This design was run with a modified .lib file in place of the original IHP SG13G2 PDK's. Gate delays, capacitances and power were changed (see the excerpt below), so these are not the results of the original IHP SG13G2. The PDK's .lef, .gds and wire RC files are unchanged.

==> config.mk <==
export PLATFORM = ihp-sg13g2
export DESIGN_NAME = systolic_matmul_engine
export DESIGN_NICKNAME = d
export VERILOG_FILES = /design/src/rtl/systolic_matmul_engine.sv
export SDC_FILE = /design/constraint.sdc
export NUM_CORES = 2
export LEC_CHECK = 0
export BUFFER_PORTS_ARGS = -buffer_cell sg13g2_buf_2
export CAP_MARGIN = 15
export CORE_MARGIN = 24
export CORE_UTILIZATION = 55
export CTS_BUF_LIST = sg13g2_buf_16
export DETAILED_ROUTE_END_ITERATION = 12
export LIB_FILES = /design/modified/sg13g2_stdcell_typ_1p20V_25C.lib
export PLACE_DENSITY_LB_ADDON = 0.25
export SYNTH_ARGS = -nofsm -noshare
export SYNTH_HDL_FRONTEND = slang
export SYNTH_SLANG_ARGS = --single-unit
==> constraint.sdc <==
create_clock -name clk -period 4.9 [get_ports clk]
set_clock_uncertainty 0.05 [all_clocks]
set_input_delay 0.49 -clock clk [delete_from_list [all_inputs] [get_ports clk]]
set_output_delay 0.49 -clock clk [all_outputs]
set_load 0.1 [all_outputs]
==> src/rtl/systolic_matmul_engine.sv <==
// Output-stationary N_SIZE x N_SIZE systolic matrix-multiply engine (C = A x B).
// Operand beats (column k of A, row k of B) enter through a valid/ready
// handshake. They are skewed internally and accumulated in place. The array is
// then flushed and C is drained one row per beat under backpressure. Finally
// the engine self-clears for the next job.
// Optional build macro: SYSTOLIC_SIGNED_EN selects two's-complement operands
// and a sign-extended, signed accumulation. Without it, all arithmetic is
// unsigned.
module systolic_matmul_engine #(
  parameter int DATAWIDTH = 8,
  parameter int N_SIZE    = 3,
  parameter int K_MAX     = 16,
  parameter int ACC_WIDTH = 2*DATAWIDTH + $clog2(K_MAX)
) (
  input  logic                          clk,
  input  logic                          rst_n,
  input  logic                          in_valid,
  output logic                          in_ready,
  input  logic                          in_last,
  input  logic [N_SIZE*DATAWIDTH-1:0]   matrix_a_in,
  input  logic [N_SIZE*DATAWIDTH-1:0]   matrix_b_in,
  output logic                          out_valid,
  input  logic                          out_ready,
  output logic                          out_last,
  output logic [$clog2(N_SIZE)-1:0]     out_row,
  output logic [N_SIZE*ACC_WIDTH-1:0]   matrix_c_out,
  output logic                          k_overflow
);

  localparam int DW = DATAWIDTH;
  localparam int N  = N_SIZE;
  localparam int PW = 2*DATAWIDTH;
  localparam int RW = $clog2(N_SIZE);
  localparam int CW = $clog2(K_MAX + 1);
  localparam int FW = $clog2(2*N_SIZE);

  typedef enum logic [1:0] {LOAD, FLUSH, DRAIN} state_t;

  state_t          state;
  logic [CW-1:0]   beat_cnt;
  logic [FW-1:0]   flush_cnt;

  logic            accept;
  logic            job_done;

  logic [DW-1:0]   a_gated [N];
  logic [DW-1:0]   b_gated [N];
  logic [DW-1:0]   a_skew  [N];
  logic [DW-1:0]   b_skew  [N];

  logic [DW-1:0]   a_in    [N][N];
  logic [DW-1:0]   b_in    [N][N];
  logic [DW-1:0]   a_reg   [N][N];
  logic [DW-1:0]   b_reg   [N][N];
  logic [ACC_WIDTH-1:0] prod_ext [N][N];
  logic [ACC_WIDTH-1:0] acc      [N][N];

  logic [RW-1:0]            row_idx;
  logic [N*ACC_WIDTH-1:0]   row_vec;

  assign accept   = in_valid && in_ready;
  assign job_done = out_valid && out_ready && out_last;

  // Unpack the operand beat; non-accepted cycles inject zeros so bubbles add nothing.
  // NOTE: every always_comb output is assigned on every path, so no latch is inferred.
  always_comb begin
    for (int i = 0; i < N; i++) begin
      a_gated[i] = accept ? matrix_a_in[i*DW +: DW] : '0;
      b_gated[i] = accept ? matrix_b_in[i*DW +: DW] : '0;
    end
  end

  // Input skew: row i of A and column i of B are delayed by i cycles.
  assign a_skew[0] = a_gated[0];
  assign b_skew[0] = b_gated[0];

  for (genvar i = 1; i < N; i++) begin : g_skew
    logic [i*DW-1:0] a_chain;
    logic [i*DW-1:0] b_chain;

    // Shift chain of depth i; the oldest element sits in the top slot.
    // NOTE: sequential state uses non-blocking (<=) so all flops update together.
    always_ff @(posedge clk or negedge rst_n) begin
      if (!rst_n) begin
        a_chain <= '0;
        b_chain <= '0;
      end else if (job_done) begin
        a_chain <= '0;
        b_chain <= '0;
      end else begin
        a_chain <= (a_chain << DW) | (i*DW)'(a_gated[i]);
        b_chain <= (b_chain << DW) | (i*DW)'(b_gated[i]);
      end
    end

    assign a_skew[i] = a_chain[i*DW-1 -: DW];
    assign b_skew[i] = b_chain[i*DW-1 -: DW];
  end

  // PE operand routing: a enters on the left edge and b on the top edge.
  always_comb begin
    for (int i = 0; i < N; i++) begin
      a_in[i][0] = a_skew[i];
      b_in[0][i] = b_skew[i];
      for (int j = 1; j < N; j++) begin
        a_in[i][j] = a_reg[i][j-1];
        b_in[j][i] = b_reg[j-1][i];
      end
    end
  end

  // Per-PE product, extended to the accumulator width.
`ifdef SYSTOLIC_SIGNED_EN
  logic signed [PW-1:0] prod [N][N];
  always_comb begin
    for (int i = 0; i < N; i++) begin
      for (int j = 0; j < N; j++) begin
        prod[i][j]     = $signed({{DW{a_in[i][j][DW-1]}}, a_in[i][j]})
                       * $signed({{DW{b_in[i][j][DW-1]}}, b_in[i][j]});
        prod_ext[i][j] = ACC_WIDTH'(prod[i][j]);
      end
    end
  end
`else
  logic [PW-1:0] prod [N][N];
  always_comb begin
    for (int i = 0; i < N; i++) begin
      for (int j = 0; j < N; j++) begin
        prod[i][j]     = {{DW{1'b0}}, a_in[i][j]} * {{DW{1'b0}}, b_in[i][j]};
        prod_ext[i][j] = ACC_WIDTH'(prod[i][j]);
      end
    end
  end
`endif

  // PE array: pass a right and b down, and accumulate in place (wraps modulo 2^ACC_WIDTH).
  // NOTE: these are individual flops, not a RAM, so resetting them costs nothing special.
  always_ff @(posedge clk or negedge rst_n) begin
    if (!rst_n) begin
      for (int i = 0; i < N; i++) begin
        for (int j = 0; j < N; j++) begin
          a_reg[i][j] <= '0;
          b_reg[i][j] <= '0;
          acc[i][j]   <= '0;
        end
      end
    end else begin
      for (int i = 0; i < N; i++) begin
        for (int j = 0; j < N; j++) begin
          if (job_done) begin
            a_reg[i][j] <= '0;
            b_reg[i][j] <= '0;
            acc[i][j]   <= '0;
          end else begin
            a_reg[i][j] <= a_in[i][j];
            b_reg[i][j] <= b_in[i][j];
            acc[i][j]   <= acc[i][j] + prod_ext[i][j];
          end
        end
      end
    end
  end

  // Select the row to present next: row 0 on DRAIN entry, otherwise out_row+1.
  always_comb begin
    row_idx = '0;
    if (state == DRAIN && out_row != RW'(N-1)) row_idx = out_row + RW'(1);
    for (int j = 0; j < N; j++) row_vec[j*ACC_WIDTH +: ACC_WIDTH] = acc[row_idx][j];
  end

  // Control FSM: LOAD beats, FLUSH the pipeline, DRAIN rows, then auto-clear.
  always_ff @(posedge clk or negedge rst_n) begin
    if (!rst_n) begin
      state        <= LOAD;
      in_ready     <= 1'b1;
      out_valid    <= 1'b0;
      out_last     <= 1'b0;
      out_row      <= '0;
      matrix_c_out <= '0;
      k_overflow   <= 1'b0;
      beat_cnt     <= '0;
      flush_cnt    <= '0;
    end else begin
      k_overflow <= 1'b0;
      case (state)
        LOAD: begin
          if (accept) begin
            beat_cnt <= beat_cnt + CW'(1);
            if (in_last || beat_cnt == CW'(K_MAX-1)) begin
              state      <= FLUSH;
              in_ready   <= 1'b0;
              flush_cnt  <= '0;
              k_overflow <= !in_last;
            end
          end
        end
        FLUSH: begin
          // The final product reaches PE(N-1,N-1) 2N-2 edges after the last beat.
          if (flush_cnt == FW'(2*N-2)) begin
            state        <= DRAIN;
            out_valid    <= 1'b1;
            out_row      <= '0;
            out_last     <= 1'b0;
            matrix_c_out <= row_vec;
          end else begin
            flush_cnt <= flush_cnt + FW'(1);
          end
        end
        DRAIN: begin
          if (out_ready) begin
            if (out_last) begin
              state        <= LOAD;
              in_ready     <= 1'b1;
              out_valid    <= 1'b0;
              out_last     <= 1'b0;
              out_row      <= '0;
              matrix_c_out <= '0;
              beat_cnt     <= '0;
            end else begin
              out_row      <= out_row + RW'(1);
              out_last     <= (out_row + RW'(1)) == RW'(N-1);
              matrix_c_out <= row_vec;
            end
          end
        end
        default: state <= LOAD;
      endcase
    end
  end

endmodule
==> ihp-sg13g2_excerpts/config.mk <==
# Excerpt of ihp-sg13g2/config.mk
# The design's config.mk overrides what is set with ?=.
export DONT_USE_CELLS += \
sg13g2_lgcp_1 \
sg13g2_sighold \
sg13g2_slgcp_1 \
sg13g2_dfrbp_2
export MIN_ROUTING_LAYER    ?= Metal2
export MAX_ROUTING_LAYER    ?= Metal5
==> ihp-sg13g2_excerpts/tech.lef <==
# Excerpt of ihp-sg13g2/lef/sg13g2_tech.lef
LAYER Metal2
  TYPE ROUTING ;
  DIRECTION VERTICAL ;
  PITCH 0.48 ;
  WIDTH 0.20 ;
END Metal2
LAYER Metal3
  TYPE ROUTING ;
  DIRECTION HORIZONTAL ;
  PITCH 0.42 ;
  WIDTH 0.20 ;
END Metal3
LAYER Metal4
  TYPE ROUTING ;
  DIRECTION VERTICAL ;
  PITCH 0.48 ;
  WIDTH 0.20 ;
END Metal4
LAYER Metal5
  TYPE ROUTING ;
  DIRECTION HORIZONTAL ;
  PITCH 0.42 ;
  WIDTH 0.20 ;
END Metal5
# Excerpt of ihp-sg13g2/lef/sg13g2_stdcell.lef
SITE CoreSite
  CLASS CORE ;
  SIZE 0.48 BY 3.78 ;
END CoreSite
==> ihp-sg13g2_excerpts/setRC.tcl <==
# Excerpt of ihp-sg13g2/setRC.tcl
# Resistance in kohm and capacitance in pF, per um of wire. Final timing uses extracted values instead.
set_layer_rc -layer Metal2 -resistance 2.53519E-03 -capacitance 1.69121E-04
set_layer_rc -layer Metal3 -resistance 1.54329E-03 -capacitance 1.82832E-04
set_layer_rc -layer Metal4 -resistance 6.31424E-04 -capacitance 1.66454E-04
set_layer_rc -layer Metal5 -resistance 6.84051E-04 -capacitance 8.57431E-05
set_wire_rc -signal -resistance 2.07259E-03 -capacitance 1.73072E-04
set_wire_rc -clock -resistance 2.48603E-03 -capacitance 1.44812E-04
==> ihp-sg13g2_excerpts/modified/cells.lib <==
/* modified .lib: these are not the original PDK's values */
/* Excerpt of the modified library that the flow read. It holds, for a selection of cell families,
   the type with the most instances after synthesis. Some cells of the worst setup path after layout
   are included. Some of that path's arcs have their delay table, with only the index points near
   the path's slews and loads. Where several tables fit an arc's edges, the slowest sets its delay;
   tables that set no delay on this path are left out. The other tables are samples, cut to their
   first index points. Other cells, attributes and tables are omitted. */
/* /design/modified/sg13g2_stdcell_typ_1p20V_25C.lib (modified) */
library (sg13g2_stdcell_typ_1p20V_25C) {
  delay_model : table_lookup;
  capacitive_load_unit (1,pf);
  leakage_power_unit : "1pW";
  time_unit : "1ns";
  voltage_unit : "1V";
  nom_voltage : 1.2;
  power_lut_template (POWER_7x7ds1) {
    variable_1 : input_transition_time;
    variable_2 : total_output_net_capacitance;
  }
  lu_table_template (TIMING_DELAY_7x7ds1) {
    variable_1 : input_net_transition;
    variable_2 : total_output_net_capacitance;
  }
  power_lut_template (passive_POWER_7x1ds1) {
    variable_1 : input_transition_time;
  }
  cell (sg13g2_a21oi_1) {
    area : 9.072;
    cell_leakage_power : 131.649;
    pin (Y) {
      direction : "output";
      function : "!((A1*A2)+B1)";
      timing () {
        related_pin : "A1";
        timing_sense : negative_unate;
        timing_type : combinational;
        cell_fall (TIMING_DELAY_7x7ds1) {
          index_1 ("0.0186, 0.0966, 0.174");
          index_2 ("0.001, 0.0234");
          values ( \
            "0.0631795, 0.214843", \
            "0.109812, 0.282059", \
            "0.138986, 0.341178" \
          );
        }
      }
    }
    pin (A1) {
      direction : "input";
      capacitance : 0.00256183;
      rise_capacitance : 0.00253803;
      fall_capacitance : 0.00258563;
    }
    pin (A2) {
      direction : "input";
      capacitance : 0.00259207;
      rise_capacitance : 0.00263145;
      fall_capacitance : 0.00255269;
    }
    pin (B1) {
      direction : "input";
      capacitance : 0.00244655;
      rise_capacitance : 0.00250648;
      fall_capacitance : 0.00238662;
    }
  }
  cell (sg13g2_and2_1) {
    area : 9.072;
    cell_leakage_power : 149.995;
    pin (X) {
      direction : "output";
      function : "(A*B)";
      timing () {
        related_pin : "A";
        timing_sense : positive_unate;
        timing_type : combinational;
        cell_rise (TIMING_DELAY_7x7ds1) {
          index_1 ("0.0186, 0.0966, 0.174");
          index_2 ("0.001, 0.0234, 0.039");
          values ( \
            "0.101435, 0.206675, 0.273541", \
            "0.150685, 0.257415, 0.324164", \
            "0.183005, 0.290998, 0.358093" \
          );
        }
      }
    }
    pin (A) {
      direction : "input";
      capacitance : 0.00246628;
      rise_capacitance : 0.00246804;
      fall_capacitance : 0.00246452;
    }
    pin (B) {
      direction : "input";
      capacitance : 0.00246004;
      rise_capacitance : 0.00251181;
      fall_capacitance : 0.00240826;
    }
  }
  cell (sg13g2_buf_1) {
    area : 7.2576;
    cell_leakage_power : 159.96;
    pin (X) {
      direction : "output";
      function : "A";
    }
    pin (A) {
      direction : "input";
      capacitance : 0.00212759;
      rise_capacitance : 0.00215517;
      fall_capacitance : 0.00210001;
    }
  }
  cell (sg13g2_buf_8) {
    area : 23.5872;
    pin (X) {
      direction : "output";
      function : "A";
      timing () {
        related_pin : "A";
        timing_sense : positive_unate;
        timing_type : combinational;
        cell_rise (TIMING_DELAY_7x7ds1) {
          index_1 ("0.174, 0.3294");
          index_2 ("0.001, 0.1872");
          values ( \
            "0.146662, 0.240877", \
            "0.190767, 0.290516" \
          );
        }
      }
    }
    pin (A) {
      direction : "input";
      capacitance : 0.00805183;
      rise_capacitance : 0.00818632;
      fall_capacitance : 0.00791736;
    }
  }
  cell (sg13g2_dfrbpq_1) {
    area : 48.9888;
    cell_leakage_power : 714.722;
    pin (Q) {
      direction : "output";
      function : "IQ";
      timing () {
        related_pin : "CLK";
        timing_sense : non_unate;
        timing_type : rising_edge;
        cell_rise (TIMING_DELAY_7x7ds1) {
          index_1 ("0.0186, 0.0966");
          index_2 ("0.039, 0.0648, 0.108");
          values ( \
            "0.259575, 0.330007, 0.447158", \
            "0.297071, 0.367153, 0.484382" \
          );
        }
      }
    }
    pin (CLK) {
      direction : "input";
      capacitance : 0.00216035;
      rise_capacitance : 0.00231609;
      fall_capacitance : 0.00197865;
      internal_power () {
        rise_power (passive_POWER_7x1ds1) {
          index_1 ("0.0186, 0.0966");
          values ( \
            "0.00662808, 0.0063963" \
          );
        }
      }
    }
    pin (D) {
      direction : "input";
      capacitance : 0.0011073;
      rise_capacitance : 0.00109943;
      fall_capacitance : 0.00111518;
    }
    pin (RESET_B) {
      direction : "input";
      capacitance : 0.00396759;
      rise_capacitance : 0.00397534;
      fall_capacitance : 0.00396114;
    }
    ff (IQ,IQN) {
      clear : "RESET_B'";
      clocked_on : "CLK";
      next_state : "D";
    }
  }
  cell (sg13g2_inv_1) {
    area : 5.4432;
    cell_leakage_power : 59.223;
    pin (Y) {
      direction : "output";
      function : "!(A)";
      timing () {
        related_pin : "A";
        timing_sense : negative_unate;
        timing_type : combinational;
        cell_rise (TIMING_DELAY_7x7ds1) {
          index_1 ("0.0186, 0.0966, 0.174");
          index_2 ("0.001, 0.0234, 0.039");
          values ( \
            "0.0228268, 0.0942356, 0.142232", \
            "0.0442151, 0.141391, 0.1913", \
            "0.0548998, 0.178743, 0.234473" \
          );
        }
      }
    }
    pin (A) {
      direction : "input";
      capacitance : 0.00275275;
      rise_capacitance : 0.00280243;
      fall_capacitance : 0.00270308;
    }
  }
  cell (sg13g2_mux2_1) {
    area : 18.144;
    cell_leakage_power : 258.656;
    pin (X) {
      direction : "output";
      function : "(!S*A0)+(S*A1)";
      timing () {
        related_pin : "A0";
        timing_sense : positive_unate;
        timing_type : combinational;
        cell_rise (TIMING_DELAY_7x7ds1) {
          index_1 ("0.0186, 0.0966");
          index_2 ("0.001, 0.0234, 0.039");
          values ( \
            "0.0777625, 0.147273, 0.190965", \
            "0.112718, 0.182556, 0.226343" \
          );
        }
      }
    }
    pin (A0) {
      direction : "input";
      capacitance : 0.00250249;
      rise_capacitance : 0.00254071;
      fall_capacitance : 0.00246427;
    }
    pin (A1) {
      direction : "input";
      capacitance : 0.00259615;
      rise_capacitance : 0.00263421;
      fall_capacitance : 0.00255809;
    }
    pin (S) {
      direction : "input";
      capacitance : 0.00454528;
      rise_capacitance : 0.00458693;
      fall_capacitance : 0.00450363;
    }
  }
  cell (sg13g2_nand2_1) {
    area : 7.2576;
    cell_leakage_power : 105.619;
    pin (Y) {
      direction : "output";
      function : "!(A*B)";
      internal_power () {
        related_pin : "B";
        rise_power (POWER_7x7ds1) {
          index_1 ("0.0186, 0.0966, 0.174");
          index_2 ("0.001, 0.0234, 0.039");
          values ( \
            "0.000997438, 0.00107288, 0.00106026", \
            "0.000919433, 0.00100327, 0.00100593", \
            "0.000978921, 0.00097174, 0.000990714" \
          );
        }
      }
    }
    pin (A) {
      direction : "input";
      capacitance : 0.00297251;
      rise_capacitance : 0.00301547;
      fall_capacitance : 0.00292955;
    }
    pin (B) {
      direction : "input";
      capacitance : 0.00306746;
      rise_capacitance : 0.00318891;
      fall_capacitance : 0.00294601;
    }
  }
  cell (sg13g2_nand3_1) {
    area : 9.072;
    pin (Y) {
      direction : "output";
      function : "!(A*B*C)";
      timing () {
        related_pin : "B";
        timing_sense : negative_unate;
        timing_type : combinational;
        cell_rise (TIMING_DELAY_7x7ds1) {
          index_1 ("0.0186, 0.0966");
          index_2 ("0.001, 0.0234");
          values ( \
            "0.0324909, 0.102405", \
            "0.0627517, 0.150065" \
          );
        }
      }
    }
    pin (A) {
      direction : "input";
      capacitance : 0.00296616;
      rise_capacitance : 0.00300321;
      fall_capacitance : 0.00292911;
    }
    pin (B) {
      direction : "input";
      capacitance : 0.00309977;
      rise_capacitance : 0.00320836;
      fall_capacitance : 0.00299119;
    }
    pin (C) {
      direction : "input";
      capacitance : 0.00306855;
      rise_capacitance : 0.00319326;
      fall_capacitance : 0.00294383;
    }
  }
  cell (sg13g2_nor2_1) {
    area : 7.2576;
    cell_leakage_power : 116.093;
    pin (Y) {
      direction : "output";
      function : "!(A+B)";
    }
    pin (A) {
      direction : "input";
      capacitance : 0.00252376;
      rise_capacitance : 0.00250011;
      fall_capacitance : 0.00254742;
    }
    pin (B) {
      direction : "input";
      capacitance : 0.00242282;
      rise_capacitance : 0.002484;
      fall_capacitance : 0.00236163;
    }
  }
  cell (sg13g2_nor3_1) {
    area : 9.072;
    pin (Y) {
      direction : "output";
      function : "!(A+B+C)";
      timing () {
        related_pin : "C";
        timing_sense : negative_unate;
        timing_type : combinational;
        cell_rise (TIMING_DELAY_7x7ds1) {
          index_1 ("0.0966, 0.174, 0.3294");
          index_2 ("0.001, 0.0234, 0.039");
          values ( \
            "0.135078, 0.482191, 0.713974", \
            "0.162912, 0.533443, 0.764698", \
            "0.201837, 0.634529, 0.873238" \
          );
        }
      }
    }
    pin (A) {
      direction : "input";
      capacitance : 0.00249911;
      rise_capacitance : 0.00246521;
      fall_capacitance : 0.00253301;
    }
    pin (B) {
      direction : "input";
      capacitance : 0.00250848;
      rise_capacitance : 0.0025005;
      fall_capacitance : 0.00251646;
    }
    pin (C) {
      direction : "input";
      capacitance : 0.00240597;
      rise_capacitance : 0.00247023;
      fall_capacitance : 0.00234171;
    }
  }
  cell (sg13g2_o21ai_1) {
    area : 9.072;
    cell_leakage_power : 127.906;
    pin (Y) {
      direction : "output";
      function : "!((A1+A2)*B1)";
      timing () {
        related_pin : "A2";
        timing_sense : negative_unate;
        timing_type : combinational;
        cell_rise (TIMING_DELAY_7x7ds1) {
          index_1 ("0.0966, 0.174, 0.3294");
          index_2 ("0.001, 0.0234");
          values ( \
            "0.0843815, 0.241912", \
            "0.1042, 0.275323", \
            "0.132793, 0.337432" \
          );
        }
      }
    }
    pin (A1) {
      direction : "input";
      capacitance : 0.00289953;
      rise_capacitance : 0.00297919;
      fall_capacitance : 0.00281987;
    }
    pin (A2) {
      direction : "input";
      capacitance : 0.00287292;
      rise_capacitance : 0.00303368;
      fall_capacitance : 0.00271215;
    }
    pin (B1) {
      direction : "input";
      capacitance : 0.00276028;
      rise_capacitance : 0.00283767;
      fall_capacitance : 0.00268289;
    }
  }
  cell (sg13g2_or2_1) {
    area : 9.072;
    cell_leakage_power : 199.917;
    pin (X) {
      direction : "output";
      function : "(A+B)";
      timing () {
        related_pin : "A";
        timing_sense : positive_unate;
        timing_type : combinational;
        cell_rise (TIMING_DELAY_7x7ds1) {
          index_1 ("0.0186, 0.0966");
          index_2 ("0.001, 0.0234");
          values ( \
            "0.0873684, 0.189629", \
            "0.144972, 0.248043" \
          );
        }
      }
    }
    pin (A) {
      direction : "input";
      capacitance : 0.00259219;
      rise_capacitance : 0.00258227;
      fall_capacitance : 0.0026021;
    }
    pin (B) {
      direction : "input";
      capacitance : 0.00241198;
      rise_capacitance : 0.00246641;
      fall_capacitance : 0.00235753;
    }
  }
  cell (sg13g2_xnor2_1) {
    area : 14.5152;
    cell_leakage_power : 301.889;
    pin (Y) {
      direction : "output";
      function : "!(A^B)";
      timing () {
        related_pin : "B";
        timing_sense : positive_unate;
        timing_type : combinational;
        when : "A";
        cell_rise (TIMING_DELAY_7x7ds1) {
          index_1 ("0.0186, 0.0966, 0.174");
          index_2 ("0.001, 0.0234, 0.039");
          values ( \
            "0.0769212, 0.152432, 0.200806", \
            "0.113374, 0.190588, 0.239411", \
            "0.137497, 0.215722, 0.264778" \
          );
        }
      }
      internal_power () {
        related_pin : "B";
        rise_power (POWER_7x7ds1) {
          index_1 ("0.0186, 0.0966, 0.174");
          index_2 ("0.001, 0.0234");
          values ( \
            "0.00517053, 0.00514904", \
            "0.00495136, 0.00505383", \
            "0.00495498, 0.00506289" \
          );
        }
      }
    }
    pin (A) {
      direction : "input";
      capacitance : 0.00556557;
      rise_capacitance : 0.00559843;
      fall_capacitance : 0.00553271;
    }
    pin (B) {
      direction : "input";
      capacitance : 0.00503743;
      rise_capacitance : 0.00505851;
      fall_capacitance : 0.00501634;
    }
  }
}
(results with the modified .lib)
== The excerpt's cells in the synthesized netlist ==
{| class="wikitable"
|+ Cells by type
! cell type !! number !! area of all instances (um^2)
|-
| nand2_1 || 965 || 7003.6
|-
| xnor2_1 || 880 || 12773.4
|-
| nor2_1 || 702 || 5094.8
|-
| o21ai_1 || 650 || 5896.8
|-
| buf_1 || 539 || 3911.8
|-
| a21oi_1 || 455 || 4127.8
|-
| dfrbpq_1 || 400 || 19595.5
|-
| and2_1 || 343 || 3111.7
|-
| inv_1 || 325 || 1769.0
|-
| nand3_1 || 140 || 1270.1
|-
| or2_1 || 138 || 1251.9
|-
| nor3_1 || 91 || 825.6
|-
| buf_8 || 48 || 1132.2
|-
| mux2_1 || 46 || 834.6
|-
| types not in the excerpt (24) || 1504 || 18005.6
|-
| all cells || 7226 || 86604.4
|}

== Worst setup path after layout, arc by arc ==
Loads are pin plus wire capacitance. Wire resistance can move a delay away from a plain table lookup.

* Kind: register to register
* Launch clock arrival: 0.3830 ns

{| class="wikitable"
|+ Arc by arc
! cell type !! timing arc !! edge in and out !! wire delay to the input (ns) !! input transition (ns) !! fanout !! load (pF) !! cell delay (ns) !! output arrival (ns)
|-
| dfrbpq_1 || CLK to Q || rise to rise || 0.0000 || 0.0301 || 6 || 0.0490 || 0.2911 || 0.6740
|-
| buf_8 || A to X || rise to rise || 0.0024 || 0.1991 || 7 || 0.0400 || 0.1734 || 0.8498
|-
| buf_2 || A to X || rise to rise || 0.0005 || 0.0495 || 8 || 0.0374 || 0.1571 || 1.0074
|-
| xnor2_1 || B to Y || rise to rise || 0.0006 || 0.1057 || 1 || 0.0057 || 0.1324 || 1.1403
|-
| xnor2_1 || B to Y || rise to rise || 0.0000 || 0.1032 || 1 || 0.0041 || 0.1260 || 1.2664
|-
| nand4_1 || D to Y || rise to fall || 0.0000 || 0.0852 || 3 || 0.0164 || 0.2520 || 1.5184
|-
| nor2b_2 || B_N to Y || fall to fall || 0.0003 || 0.2414 || 4 || 0.0149 || 0.2808 || 1.7994
|-
| o21ai_1 || A2 to Y || fall to rise || 0.0001 || 0.1026 || 1 || 0.0065 || 0.1248 || 1.9243
|-
| nand2b_1 || B to Y || rise to fall || 0.0001 || 0.1048 || 2 || 0.0098 || 0.1160 || 2.0403
|-
| nand3_1 || B to Y || fall to rise || 0.0002 || 0.0830 || 4 || 0.0198 || 0.1278 || 2.1683
|-
| buf_1 || A to X || rise to rise || 0.0003 || 0.1220 || 1 || 0.0075 || 0.1352 || 2.3038
|-
| buf_1 || A to X || rise to rise || 0.0001 || 0.0525 || 1 || 0.0070 || 0.1012 || 2.4052
|-
| [13 not listed] || n/a || n/a || n/a || n/a || n/a || n/a || n/a || n/a
|-
| buf_1 || A to X || rise to rise || 0.0001 || 0.0429 || 1 || 0.0032 || 0.0826 || 3.7522
|-
| buf_1 || A to X || rise to rise || 0.0000 || 0.0298 || 1 || 0.0070 || 0.0895 || 3.8418
|-
| buf_1 || A to X || rise to rise || 0.0001 || 0.0469 || 1 || 0.0118 || 0.1157 || 3.9576
|-
| buf_1 || A to X || rise to rise || 0.0002 || 0.0702 || 1 || 0.0100 || 0.1219 || 4.0798
|-
| buf_1 || A to X || rise to rise || 0.0002 || 0.0626 || 1 || 0.0058 || 0.1024 || 4.1824
|-
| buf_1 || A to X || rise to rise || 0.0001 || 0.0424 || 1 || 0.0060 || 0.0924 || 4.2749
|-
| buf_1 || A to X || rise to rise || 0.0001 || 0.0424 || 1 || 0.0033 || 0.0826 || 4.3575
|-
| buf_1 || A to X || rise to rise || 0.0000 || 0.0301 || 1 || 0.0053 || 0.0832 || 4.4407
|-
| buf_1 || A to X || rise to rise || 0.0001 || 0.0384 || 1 || 0.0089 || 0.1008 || 4.5416
|-
| buf_1 || A to X || rise to rise || 0.0002 || 0.0561 || 1 || 0.0044 || 0.0940 || 4.6358
|-
| a21oi_1 || A1 to Y || rise to fall || 0.0000 || 0.0359 || 1 || 0.0033 || 0.0893 || 4.7251
|-
| nor3_1 || C to Y || fall to rise || 0.0000 || 0.1039 || 1 || 0.0050 || 0.1993 || 4.9244
|}

* Arrival: 4.9244 ns
* Data required time: 5.0642 ns
* Path slack: 0.1398 ns

(results with the modified .lib)
==> flow_summary.toml <==
[synth]
synth_nets = 7279
synth_seq_cells = 400
yosysWarnings = 1
synth_area_mm2 = 0.08661
synth_cell_types = 38
synth_area_per_cell_um2 = 11.99
ys.flop_type = "dfrbpq_1"
syn-instance-count = 7226
ys_seq_area_frac = 0.2263

[floorplan]
die_y_um = 444.8
die_w_um = 444.8
num_io_pins = 119
dieArea_mm2 = 0.1979
nWellTaps = 0
std_cell_rows = 104
start_util = 0.5557
core_area_mm2 = 0.1559

[final_layout]
final_cell_mix = "nand2_1, xnor2_1, nor2_1, o21ai_1, buf_1"
area_growth_pct = 2.183
final_area_mm2 = 0.08850
final_common_cell = "nand2_1"
diodes = 0
finish.utilization = 0.5678
fillers = 8953
fin_cells = 7271
num-nets-final = 7320
drive_gt1_frac = 0.05859

[sta]
fanout_violations = 0
final-setup-viol-count = 0
clock.fmax_ghz = 0.2101
period_minus_slack_ns = 4.760
slew_headroom = 0.5824
tightest_slew_ns = 1.047
hold_viol_final = 0
rsz0062_at_grt = "yes"
drv_slew = 0
min_period_over_period = 0.9715

[setup_path]
crit_arrival_ns = 4.92
crit_type = "reg -> reg"
crit_path_frequent_cell = "buf_1"
critPathMaxStageDelay_ns = 0.29
critPathSlowestCell = "dfrbpq_1"
crit_required_ns = 5.06
cp_max_fo = 8
startpoint_type = "register"
end_kind = "register"

[cts]
clk_latency_ns = 0.39
cts_max_level = 3
cts_sinks = 400
clk_pin_slew_ns = 0.03
cts_made_buffers = 59
cts_root_buf = "buf_16"
cts_tree = "done"
cts_buffer_depth = 3
postCtsHoldBufs = 0

[global_routing]
grt_pass1_vias = 42720
grt_pass1_wl_um = 272100
gr-total-overflow = 0
grt_start_max_net_pins = 9
grt.total_usage = 0.1105
antenna_found_initial = 2

[detailed_routing]
drt_first_pass_iters = 5
vias = 45840
viasPerCell = 6.305
drc_errors = 0
ant_nets = 0
wl_per_cell_um = 24.30
drt_wl_total_um = 176700
first_iter_violations = 3026

[place]
dp_hpwl_um = 141800
place_area_mm2 = 0.08371
portBuffers = 118
dp_cells = 7039
gp_congestion = 0.5052

[power_and_ir_drop]
p_leak_nw = 6025
p_per_area_mw_per_mm2 = 86.84
worst_ir_drop_vdd_uv = 5416

[job]
maxCapViolCount = 0

[hold_path]
min_path_type = "reg -> reg"

[run_status]
status = "finished clean"
path summary, 6_finish.rpt:
check	cells after the start	start	endpoint	slack (ns)
min in group asynchronous	1	rst_n	matrix_c_out[45]$_DFFE_PN0P_	0.40
hold reg to reg	1	g_skew[2].b_chain[6]$_DFF_PN0_	g_skew[2].b_chain[14]$_DFF_PN0_	0.23
hold / removal	1	g_skew[2].b_chain[6]$_DFF_PN0_	g_skew[2].b_chain[14]$_DFF_PN0_	0.23
setup reg to reg	36	g_skew[1].a_chain[1]$_DFF_PN0_	acc[105]$_DFF_PN0_	0.14
max in group asynchronous	6	rst_n	acc[98]$_DFF_PN0_	2.88
setup / recovery	36	g_skew[1].a_chain[1]$_DFF_PN0_	acc[105]$_DFF_PN0_	0.14
synthesized netlist by cell type, types with 30 or more instances:
| cell type | number | area [um^2] |
|---|---|---|
| a22oi_1 | 206 | 2235 |
| and2_1 | 343 | 3112 |
| or3_1 | 30 | 381.0 |
| a21oi_1 | 455 | 4128 |
| mux2_1 | 46 | 834.6 |
| nor2_1 | 702 | 5095 |
| a221oi_1 | 81 | 1176 |
| nand3_1 | 140 | 1270 |
| or2_1 | 138 | 1252 |
| and3_1 | 36 | 457.2 |
| buf_1 | 539 | 3912 |
| nand2_1 | 965 | 7004 |
| xnor2_1 | 880 | 12770 |
| nor2b_1 | 112 | 1016 |
| inv_1 | 325 | 1769 |
| o21ai_1 | 650 | 5897 |
| buf_4 | 75 | 1089 |
| buf_8 | 48 | 1132 |
| dfrbpq_1 | 400 | 19600 |
| nor3_1 | 91 | 825.6 |
| buf_2 | 180 | 1633 |
| nand4_1 | 110 | 1198 |
| a21o_1 | 121 | 1537 |
| nand2b_1 | 150 | 1361 |
| xor2_1 | 277 | 4021 |
cells by family (layout without fill, tap and decap cells):
logic type	after synthesis	in the layout	synth area share
muxes	46	46	0.009637
and+or+nand+nor	2918	2918	0.2812
DFF	400	400	0.2263
buffers and inverters	1172	1217	0.1127
xor gates and xnor gates	1157	1157	0.1939
AOI/OAI and AO/OA	1533	1533	0.1762
per-stage QoR:
stage	worst slack, ns	total power (W)	hold slack (ns)	setup TNS [ns]
global placement	-0.04295	0.005468	0.2261	-0.05630
detailed placement	-0.1543	0.005542	0.2270	-0.4708
floorplan	0.4750	0.004944	0.2097	0
global route	-0.1375	0.008184	0.1540	-1.211
CTS	0.02962	0.007614	0.1461	0
finish	0.1398	0.007685	0.2347	0
layer usage:
metal	GRT usage	routed length [um]	up-vias	share of wire
Metal2	0.2743	92050	20770	0.52
Metal4	0.005530	9387	18	0.053
Metal1	-	-	23710	-
Metal3	0.1725	75170	1339	0.43
Metal5	0	76	-	0.00043
power by group:
group | internal [W] | total [W] | switching, W
clock | 0.00109 | 0.00206 | 0.000962
sequential | 0.00295 | 0.00325 | 0.000306
combinational | 0.000796 | 0.00237 | 0.00157
critical path, delay by kind of cell, from the launching register on:
family                    cells  cell delay [ns]
buffers and inverters        27             2.79
and+or+nand+nor               5             0.98
DFF                           1             0.29
xor gates and xnor gates      2             0.26
AOI/OAI and AO/OA             2             0.21
state kept, by name (all words and copies together), names as in the netlist:
| signal | count |
|---|---|
| a_in | 48 |
| acc | 180 |
| b_in | 48 |
| beat_cnt | 5 |
| flush_cnt | 3 |
| g_skew.a_chain | 24 |
| g_skew.b_chain | 24 |
| in_ready | 1 |
| k_overflow | 1 |
| matrix_c_out | 60 |
| out_last | 1 |
| out_row | 2 |
| out_valid | 1 |
| state | 2 |
final cells by class:
cell class	instances	area (um^2)	share of cell area
multi-input combinational	5654	57570	0.6505
sequential	400	19630	0.2218
timing repair buffer	827	6581	0.07436
clock buffer	65	2948	0.03331
inverter	325	1771	0.02001
what timing repair did:
| action | in CTS | in global routing |
|---|---|---|
| pin swaps | 4 | 142 |
| gates cloned | 0 | 0 |
| setup endpoints to repair | 6 | 38 |
| setup buffers | 5 | 162 |
| resized for setup | 2 | 138 |
Note: power is estimated with default switching activity, not from simulation.
